--- config.mk ---
export PLATFORM = asap7
export DESIGN_NAME = memory_write_ctrl_flat
export DESIGN_NICKNAME = d
export VERILOG_FILES = /design/src/rtl/memory_write_ctrl_if.sv /design/src/rtl/memory_write_ctrl.sv /design/src/flat_wrapper.sv
export SDC_FILE = /design/constraint.sdc
export NUM_CORES = 1
export LEC_CHECK = 0
export BUFFER_PORTS_ARGS = -buffer_cell BUFx2_ASAP7_75t_R
export CORE_AREA = 1 1 35.5 35.7
export CORNER = BC
export DETAILED_ROUTE_END_ITERATION = 10
export DIE_AREA = 0 0 36.5 36.7
export PLACE_DENSITY = 0.64
export SYNTH_ARGS = -nofsm -noshare
export SYNTH_HDL_FRONTEND = slang
export SYNTH_SLANG_ARGS = --single-unit
--- constraint.sdc ---
# times in ps, capacitances in fF
create_clock -name clk -period 190 [get_ports clk]
set_clock_uncertainty 15 [all_clocks]
set_input_delay 28.5 -clock clk [delete_from_list [all_inputs] [get_ports clk]]
set_output_delay 28.5 -clock clk [all_outputs]
set_load 2 [all_outputs]
--- src/rtl/memory_write_ctrl_if.sv ---
// Ingress, free-list, memory-write and packet-completion signals of memory_write_ctrl.
// slave is the controller side; master is the side that drives ingress and free-list.
interface memory_write_ctrl_if #(
  parameter int ADDR_W     = 12,
  parameter int BLOCK_BITS = 512,
  parameter int LEN_W      = 8
) ();
  logic                  data_valid_i;
  logic [BLOCK_BITS-1:0] data_i;
  logic                  data_end_i;
  logic                  data_ready_o;
  logic                  alloc_valid_i;
  logic [ADDR_W-1:0]     alloc_idx_i;
  logic                  alloc_ready_o;
  logic                  mem_we_o;
  logic [ADDR_W-1:0]     mem_waddr_o;
  logic [BLOCK_BITS-1:0] mem_wdata_o;
  logic                  pkt_done_o;
  logic [ADDR_W-1:0]     pkt_head_o;
  logic [LEN_W-1:0]      pkt_len_o;

  modport slave (
    input  data_valid_i, data_i, data_end_i, alloc_valid_i, alloc_idx_i,
    output data_ready_o, alloc_ready_o, mem_we_o, mem_waddr_o, mem_wdata_o,
           pkt_done_o, pkt_head_o, pkt_len_o
  );

  modport master (
    output data_valid_i, data_i, data_end_i, alloc_valid_i, alloc_idx_i,
    input  data_ready_o, alloc_ready_o, mem_we_o, mem_waddr_o, mem_wdata_o,
           pkt_done_o, pkt_head_o, pkt_len_o
  );
endinterface

--- src/rtl/memory_write_ctrl.sv ---
// Writes packet blocks into free-list-allocated memory blocks, chaining them through a 16-bit footer.
// Footer layout: [ADDR_W-1:0] next_idx, [15] eop, remaining bits reserved as 0 (ADDR_W <= 15).
module memory_write_ctrl #(
  parameter int ADDR_W     = 12,
  parameter int BLOCK_BITS = 512,
  parameter int LEN_W      = 8
) (
  input logic                clk,
  input logic                rst_n,
  memory_write_ctrl_if.slave bus
);

  typedef enum logic {IDLE, IN_PKT} state_t;

  state_t            r_state, w_state_nxt;
  logic [ADDR_W-1:0] r_cur, r_nxt;
  logic              r_cur_v, r_nxt_v;
  logic [ADDR_W-1:0] r_acc_head, w_acc_head;
  logic [LEN_W-1:0]  r_acc_len, w_acc_len, w_len_inc;
  logic              r_we, r_done, w_done;
  logic [ADDR_W-1:0] r_waddr, r_pkt_head, w_pkt_head;
  logic [BLOCK_BITS-1:0] r_wdata;
  logic [LEN_W-1:0]  r_pkt_len, w_pkt_len;
  logic [15:0]       w_footer;
  logic              w_data_fire, w_alloc_fire;
  logic              w_unused_footer_slot;

  // Incoming footer slot is overwritten by the generated footer.
  assign w_unused_footer_slot = ^bus.data_i[15:0];

  // Ready strobes come only from slot state, so the two handshakes are mutually exclusive.
  assign bus.data_ready_o  = r_cur_v && r_nxt_v;
  assign bus.alloc_ready_o = !(r_cur_v && r_nxt_v);
  assign w_data_fire       = bus.data_valid_i && bus.data_ready_o;
  assign w_alloc_fire      = bus.alloc_valid_i && bus.alloc_ready_o;

  assign bus.mem_we_o    = r_we;
  assign bus.mem_waddr_o = r_waddr;
  assign bus.mem_wdata_o = r_wdata;
  assign bus.pkt_done_o  = r_done;
  assign bus.pkt_head_o  = r_pkt_head;
  assign bus.pkt_len_o   = r_pkt_len;

  always_comb begin
    w_footer = '0;
    if (bus.data_end_i) begin
      w_footer[15] = 1'b1;
    end else begin
      w_footer[ADDR_W-1:0] = r_nxt;
    end
  end

  always_ff @(posedge clk or negedge rst_n) begin
    if (!rst_n) begin
      r_state <= IDLE;
    end else begin
      r_state <= w_state_nxt;
    end
  end

  always_comb begin
    w_state_nxt = r_state;
    if (w_data_fire) begin
      w_state_nxt = bus.data_end_i ? IDLE : IN_PKT;
    end
  end

  assign w_len_inc = (r_acc_len == '1) ? r_acc_len : r_acc_len + LEN_W'(1);

  always_comb begin
    w_acc_head = r_acc_head;
    w_acc_len  = r_acc_len;
    w_done     = 1'b0;
    w_pkt_head = r_pkt_head;
    w_pkt_len  = r_pkt_len;
    if (w_data_fire) begin
      case (r_state)
        IDLE: begin
          w_acc_head = r_cur;
          w_acc_len  = LEN_W'(1);
        end
        IN_PKT: w_acc_len = w_len_inc;
        default: ;
      endcase
      if (bus.data_end_i) begin
        w_done     = 1'b1;
        w_pkt_head = w_acc_head;
        w_pkt_len  = w_acc_len;
      end
    end
  end

  always_ff @(posedge clk or negedge rst_n) begin
    if (!rst_n) begin
      r_cur      <= '0;
      r_nxt      <= '0;
      r_cur_v    <= 1'b0;
      r_nxt_v    <= 1'b0;
      r_we       <= 1'b0;
      r_waddr    <= '0;
      r_wdata    <= '0;
      r_done     <= 1'b0;
      r_acc_head <= '0;
      r_acc_len  <= '0;
      r_pkt_head <= '0;
      r_pkt_len  <= '0;
    end else begin
      r_we       <= w_data_fire;
      r_done     <= w_done;
      r_acc_head <= w_acc_head;
      r_acc_len  <= w_acc_len;
      r_pkt_head <= w_pkt_head;
      r_pkt_len  <= w_pkt_len;
      if (w_data_fire) begin
        r_waddr <= r_cur;
        r_wdata <= {bus.data_i[BLOCK_BITS-1:16], w_footer};
        r_cur   <= r_nxt;
        r_nxt_v <= 1'b0;
      end else if (w_alloc_fire) begin
        if (!r_cur_v) begin
          r_cur   <= bus.alloc_idx_i;
          r_cur_v <= 1'b1;
        end else begin
          r_nxt   <= bus.alloc_idx_i;
          r_nxt_v <= 1'b1;
        end
      end
    end
  end

endmodule

--- src/flat_wrapper.sv ---
// flat-port wrapper written by rule: the top's interface ports become plain ports
module memory_write_ctrl_flat 
#(
  parameter int ADDR_W     = 12,
  parameter int BLOCK_BITS = 512,
  parameter int LEN_W      = 8
)
  (clk, rst_n, bus_data_valid_i, bus_data_i, bus_data_end_i, bus_alloc_valid_i, bus_alloc_idx_i, bus_data_ready_o, bus_alloc_ready_o, bus_mem_we_o, bus_mem_waddr_o, bus_mem_wdata_o, bus_pkt_done_o, bus_pkt_head_o, bus_pkt_len_o);
  memory_write_ctrl_if #(.ADDR_W(ADDR_W), .BLOCK_BITS(BLOCK_BITS), .LEN_W(LEN_W)) bus_i ();
  input logic clk;
  input logic rst_n;
  input wire logic [$bits(bus_i.data_valid_i)-1:0] bus_data_valid_i;
  input wire logic [$bits(bus_i.data_i)-1:0] bus_data_i;
  input wire logic [$bits(bus_i.data_end_i)-1:0] bus_data_end_i;
  input wire logic [$bits(bus_i.alloc_valid_i)-1:0] bus_alloc_valid_i;
  input wire logic [$bits(bus_i.alloc_idx_i)-1:0] bus_alloc_idx_i;
  output wire logic [$bits(bus_i.data_ready_o)-1:0] bus_data_ready_o;
  output wire logic [$bits(bus_i.alloc_ready_o)-1:0] bus_alloc_ready_o;
  output wire logic [$bits(bus_i.mem_we_o)-1:0] bus_mem_we_o;
  output wire logic [$bits(bus_i.mem_waddr_o)-1:0] bus_mem_waddr_o;
  output wire logic [$bits(bus_i.mem_wdata_o)-1:0] bus_mem_wdata_o;
  output wire logic [$bits(bus_i.pkt_done_o)-1:0] bus_pkt_done_o;
  output wire logic [$bits(bus_i.pkt_head_o)-1:0] bus_pkt_head_o;
  output wire logic [$bits(bus_i.pkt_len_o)-1:0] bus_pkt_len_o;
  assign bus_i.data_valid_i = bus_data_valid_i;
  assign bus_i.data_i = bus_data_i;
  assign bus_i.data_end_i = bus_data_end_i;
  assign bus_i.alloc_valid_i = bus_alloc_valid_i;
  assign bus_i.alloc_idx_i = bus_alloc_idx_i;
  assign bus_data_ready_o = bus_i.data_ready_o;
  assign bus_alloc_ready_o = bus_i.alloc_ready_o;
  assign bus_mem_we_o = bus_i.mem_we_o;
  assign bus_mem_waddr_o = bus_i.mem_waddr_o;
  assign bus_mem_wdata_o = bus_i.mem_wdata_o;
  assign bus_pkt_done_o = bus_i.pkt_done_o;
  assign bus_pkt_head_o = bus_i.pkt_head_o;
  assign bus_pkt_len_o = bus_i.pkt_len_o;
  memory_write_ctrl #(.ADDR_W(ADDR_W), .BLOCK_BITS(BLOCK_BITS), .LEN_W(LEN_W)) u_core (.clk(clk), .rst_n(rst_n), .bus(bus_i));
endmodule
==> After elaboration in Yosys (flattened, before gate mapping) <==
Index checks and enable logic that the tools add are counted.
{ "word_totals": {"ff_bits": 590, "inputBits": 529, "word_cells": 42} }
{ "classes": {"n_addsub": 1, "n_eq_ne": 2, "muxes": 13, "bitwise_logic": 2, "reduce_logical": 11} }
{ "op_table": {"columns": ["op", "count"], "rows": [
  ["12-bit 2-to-1 mux", 5],
  ["8-bit case mux with 2 select lines", 1],
  ["8-bit by 1-bit adder with 8-bit output (second input constant)", 1],
  ["8-bit == test (second input constant)", 1],
  ["8-bit 2-to-1 mux", 1],
  ["2-bit AND reduction", 4],
  ["1-bit 2-to-1 mux", 6],
  ["2-bit nonzero test", 2],
  ["1-bit logical AND", 3],
  ["3-bit AND reduction", 1],
  ["2-bit != test (second input constant)", 1],
  ["1-bit NOT", 2],
  ["1-bit logical NOT", 1]
]} }

==> Logic depth before layout (Yosys ltp) <==
{ "depth": {"ltp_word": 5, "depth_mapped": 7, "depth_no_buf": 4} }

==> Worst setup path after synthesis <==
OpenSTA, ideal clock, no wires.
{ "synth_path": {"path_kind": "register to register", "start": "register u_core.r_nxt_v", "end": "register u_core.r_cur[0]", "setup_ps": 14.7, "t_arrival_ps": 164.5, "t_required_ps": 160.3, "path_slack_ps": -4.2, "stages_incl_launch_ff": 6, "path_cell_list": "DFFASRHQNx1 NOR2x2 BUFx3 AOI22x1 BUFx4f OA31x2"} }
{ "synth_between": {"elab_chain_len": 5, "elab_cells_between_ends": 8, "cone_classes": "1 x eq/ne; 1 x mux; 6 x reduce/logical"} }
{ "synth_rtl": {"columns": ["element", "line", "rtl"], "rows": [
  ["start, declared", "memory_write_ctrl.sv:17", "logic r_cur_v, r_nxt_v;"],
  ["start signal, assigned", "memory_write_ctrl.sv:98", "r_nxt_v <= 1'b0;"],
  ["start signal, assigned", "memory_write_ctrl.sv:118", "r_nxt_v <= 1'b0;"],
  ["start signal, assigned", "memory_write_ctrl.sv:125", "r_nxt_v <= 1'b1;"],
  ["1-bit logical AND *", "memory_write_ctrl.sv:32, memory_write_ctrl.sv:33", null],
  ["1-bit logical NOT", "memory_write_ctrl.sv:33", "assign bus.alloc_ready_o = !(r_cur_v && r_nxt_v);"],
  ["1-bit logical AND", "memory_write_ctrl.sv:35", "assign w_alloc_fire = bus.alloc_valid_i && bus.alloc_ready_o;"],
  ["2-bit nonzero test (no source line)", null, null],
  ["2-bit AND reduction (no source line)", null, null],
  ["end signal, assigned", "memory_write_ctrl.sv:117", "r_cur <= r_nxt;"],
  ["end signal, assigned", "memory_write_ctrl.sv:121", "r_cur <= bus.alloc_idx_i;"],
  ["end, declared", "memory_write_ctrl.sv:16", "logic [ADDR_W-1:0] r_cur, r_nxt;"]
]} }
Every way passes the cells marked *; elsewhere a longest branch is shown, timed or not.
A chain may end at the register's enable or synchronous reset.

==> Worst setup path after layout <==
{ "layout_path": {"start": "register u_core.r_cur_v", "end": "output port bus_alloc_ready_o"} }
{ "layout_between": {"elab_chain_len": 2} }
{ "layout_rtl": {"columns": ["element", "line", "rtl"], "rows": [
  ["start, declared", "memory_write_ctrl.sv:17", null],
  ["start signal, assigned", "memory_write_ctrl.sv:97", "r_cur_v <= 1'b0;"],
  ["start signal, assigned", "memory_write_ctrl.sv:122", "r_cur_v <= 1'b1;"],
  ["1-bit logical AND", "memory_write_ctrl.sv:33", null],
  ["1-bit logical NOT", "memory_write_ctrl.sv:33", null],
  ["end, declared", "flat_wrapper.sv:18", "output wire logic [$bits(bus_i.alloc_ready_o)-1:0] bus_alloc_ready_o;"]
]} }
Every way passes these cells.

==> flow_metrics.tcl <==
set metrics [dict create \
    status "finished, violations left" \
    violations "negative hold slack, negative setup slack" \
    postSynthAreaPerCell_um2 0.145 \
    wl_per_cell_um 2.75 \
    critPathMaxStageDelay_ps 50 \
    grt_util_all_layers 0.122 \
    dp_slack_ps -19.3 \
    gp_congestion 0.603 \
    fmax_mhz 4180 \
    yosysWarnings 1 \
    diodes 0 \
    rsz0062_at_grt "true" \
    die_height_um 36.7 \
    worstPathMaxFanout 2 \
    endpoint_kind "output port" \
    start_kind "flip-flop" \
    via_count 48400 \
    cts_root_buffer "BUFx8" \
    path_cells "NOR2x2, BUFx6f, INVx5, BUFx6f, BUFx6f" \
    layout_min_cycle_time_ps 239 \
    drive_above_1_share 0.562 \
    grt_overflow 0 \
    h-tree-depth 1 \
    setup_viol_count_final 1127 \
    hold_start "bus_data_i[264]" \
    drcViolationCount 0 \
    numCtsBuffers 31 \
    fp.dieArea_um2 1340 \
    grt_pass1_wl_um 20500 \
    drtIter0Drc 1473 \
    cp.arrival_ps 195 \
    clk_latency_ps 87 \
    vdd_drop_max_mv 13.5 \
    r2r-start "u_core.r_cur_v$_DFFE_PN0P_" \
    crit_required_ps 147 \
    hold_viol 155 \
    ios 1077 \
    areaGrowthSynthToFinish_pct 87.9 \
    holdWs_ps -28.3 \
    ant_nets 0 \
    clkSlewWorstSetupHoldPaths_ps 22 \
    hpwlAfterDp_um 9990 \
    period_share 1.26 \
    slew_viol_final 0 \
    setup.worst_path.start "u_core.r_cur_v$_DFFE_PN0P_" \
    viasPerCell 6.93 \
    synthArstFlopShare 1.00 \
    timing.max_cap.violations 0 \
    synth_top_flop_cell "DFFASRHQNx1" \
    synth_area_um2 381 \
    netlist_instances 2635 \
    pwr_density_cell_nw_per_um2 40700 \
    synthDistinctLibCells 34 \
    slew_headroom 0.626 \
    p_leak_nw 378 \
    setup_slack_ps -49.0 \
    crit_top_cell "BUFx6f" \
    critPathSlowestCell "DFFASRHQNx1" \
    core_um2 1190 \
    worst_pin_slew_ps 120 \
    grt_max_degree 46 \
    min_path_type "in -> reg" \
    nets 7163 \
    grt_pass1_vias 34500 \
    ys_seq_area_frac 0.587 \
    drt_first_pass_iters 4 \
    cts_tree "done" \
    synth_seq_cells 590 \
    power.total_mw 29.1 \
    clock-sinks 590 \
    wirelength_um 19200 \
    initial_core_util 0.320 \
    std_cell_rows 128 \
    clk_path_buf_depth 3 \
    fp.dieW_um 36.5 \
    numPortBuffers 1057 \
    final_cells 6979 \
    crit_type "reg -> out" \
    dp.cells 4577 \
]
cell usage in the layout (no fill, tap or decap), types with 9 or more instances in the layout:
| cell type | netlist | final |
|---|---|---|
| AND2x2 | 13 | 13 |
| AND3x1 | 513 | 502 |
| AND3x4 | 0 | 10 |
| AND4x1 | 26 | 26 |
| AO21x1 | 533 | 533 |
| AO221x1 | 12 | 12 |
| AOI21x1 | 25 | 25 |
| BUFx12f | 0 | 137 |
| BUFx16f | 0 | 28 |
| BUFx2 | 166 | 3030 |
| BUFx3 | 45 | 285 |
| BUFx4 | 0 | 9 |
| BUFx6f | 1 | 119 |
| DFFASRHQNx1 | 590 | 590 |
| INVx1 | 580 | 573 |
| INVx3 | 0 | 10 |
| OA211x2 | 14 | 14 |
| OA21x2 | 27 | 27 |
| OA31x2 | 13 | 13 |
| OAI21x1 | 16 | 16 |
| OR3x1 | 20 | 17 |
| TIEHIx1 | 1 | 590 |
worst paths after layout:
path	slack, ps	cells after the start	endpoint
worst max register to register	-48	7	u_core.bus.mem_wdata_o[334]$_DFFE_PN0P_
worst min register to register	24	1	u_core.r_acc_head[6]$_DFFE_PN0P_
min in group asynchronous	-0.9	7	u_core.bus.mem_wdata_o[53]$_DFFE_PN0P_
worst max-delay path	-49	5	bus_alloc_ready_o
worst min-delay path	-28	5	u_core.bus.mem_wdata_o[264]$_DFFE_PN0P_
max in group asynchronous	51	9	u_core.bus.mem_wdata_o[234]$_DFFE_PN0P_
Yosys cell counts, types with 5 or more instances:
library cell,instances,area share
AO21x1,533,0.12
AO32x1,5,0.0015
AOI21x1,25,0.0077
AO221x1,12,0.0046
OAI21x1,16,0.0049
OA21x2,27,0.0072
OA211x2,14,0.0043
INVx1,580,0.067
BUFx2,166,0.032
BUFx3,45,0.010
OA31x2,13,0.0075
AND4x1,26,0.0070
OR4x1,6,0.0016
AND3x1,513,0.12
DFFASRHQNx1,590,0.59
AND2x2,13,0.0030
OR3x1,20,0.0046
cells by family after synthesis:
| logic type | share of synthesized area |
|---|---|
| AOI/OAI and AO/OA | 0.166 |
| and+or+nand+nor | 0.136 |
| buffers and inverters | 0.110 |
| xor gates and xnor gates | 0.00126 |
| DFF | 0.587 |
| other | 0.000230 |
layer usage:
layer / wire length, um / GRT usage
M5: 1130 / 0.0300
M3: 9330 / 0.248
M6: 15 / 0
M7: 15 / 0.000537
M4: 3850 / 0.0572
M2: 4850 / 0.261
final cells by class:
class	instances	area, um^2
flip-flops and latches	590	224
well taps	321	9.36
tie cells	593	25.9
repair inverters	1	0.0583
multi-input cells	1249	117
clock inverters	14	1.15
repair buffers	3586	301
inverters	582	25.8
clock buffers	43	11.8
fillers	3962	475
through the flow:
step                instance area [um^2]   util  setup TNS [ps]
CTS                                  609  0.511          -25007
detailed placement                   499  0.419           -6125
global route                         716  0.601          -29717
finish                               716  0.601          -21490
floorplan                            407      -               0
global placement                     499  0.419           -4755
worst max-delay path, delay by kind of cell, from the launching register on:
family,cells,cell delay (ps)
buffers and inverters,4,44
flip-flops,1,50
AND/OR/NAND/NOR,1,15
report_power, final:
part           leakage (nW)  internal (mW)  switching, mW  total, mW
clock                  12.5           1.82           1.75       3.57
sequential             67.9           7.85          0.975       8.83
combinational           298           8.73           7.99       16.7
total                   378           18.4           10.7       29.1
state kept, by name, indices dropped and copies added, names as in the netlist:
signal,count
u_core.bus.mem_wdata_o,509
u_core.bus.pkt_head_o,12
u_core.bus.mem_we_o,1
u_core.bus.pkt_done_o,1
u_core.r_cur,12
u_core.r_state,1
u_core.r_acc_head,12
u_core.r_cur_v,1
u_core.r_nxt,12
u_core.bus.mem_waddr_o,12
u_core.bus.pkt_len_o,8
u_core.r_nxt_v,1
u_core.r_acc_len,8
repair_timing:
action,in CTS,in global routing
gates resized for setup,376,296
cloned,39,52
hold buffers,958,1165
endpoints found under the setup margin,1123,1475
endpoints found under the hold margin,1138,538
pin swaps,214,228
setup buffers,107,47
(Power assumes the default switching activity.)
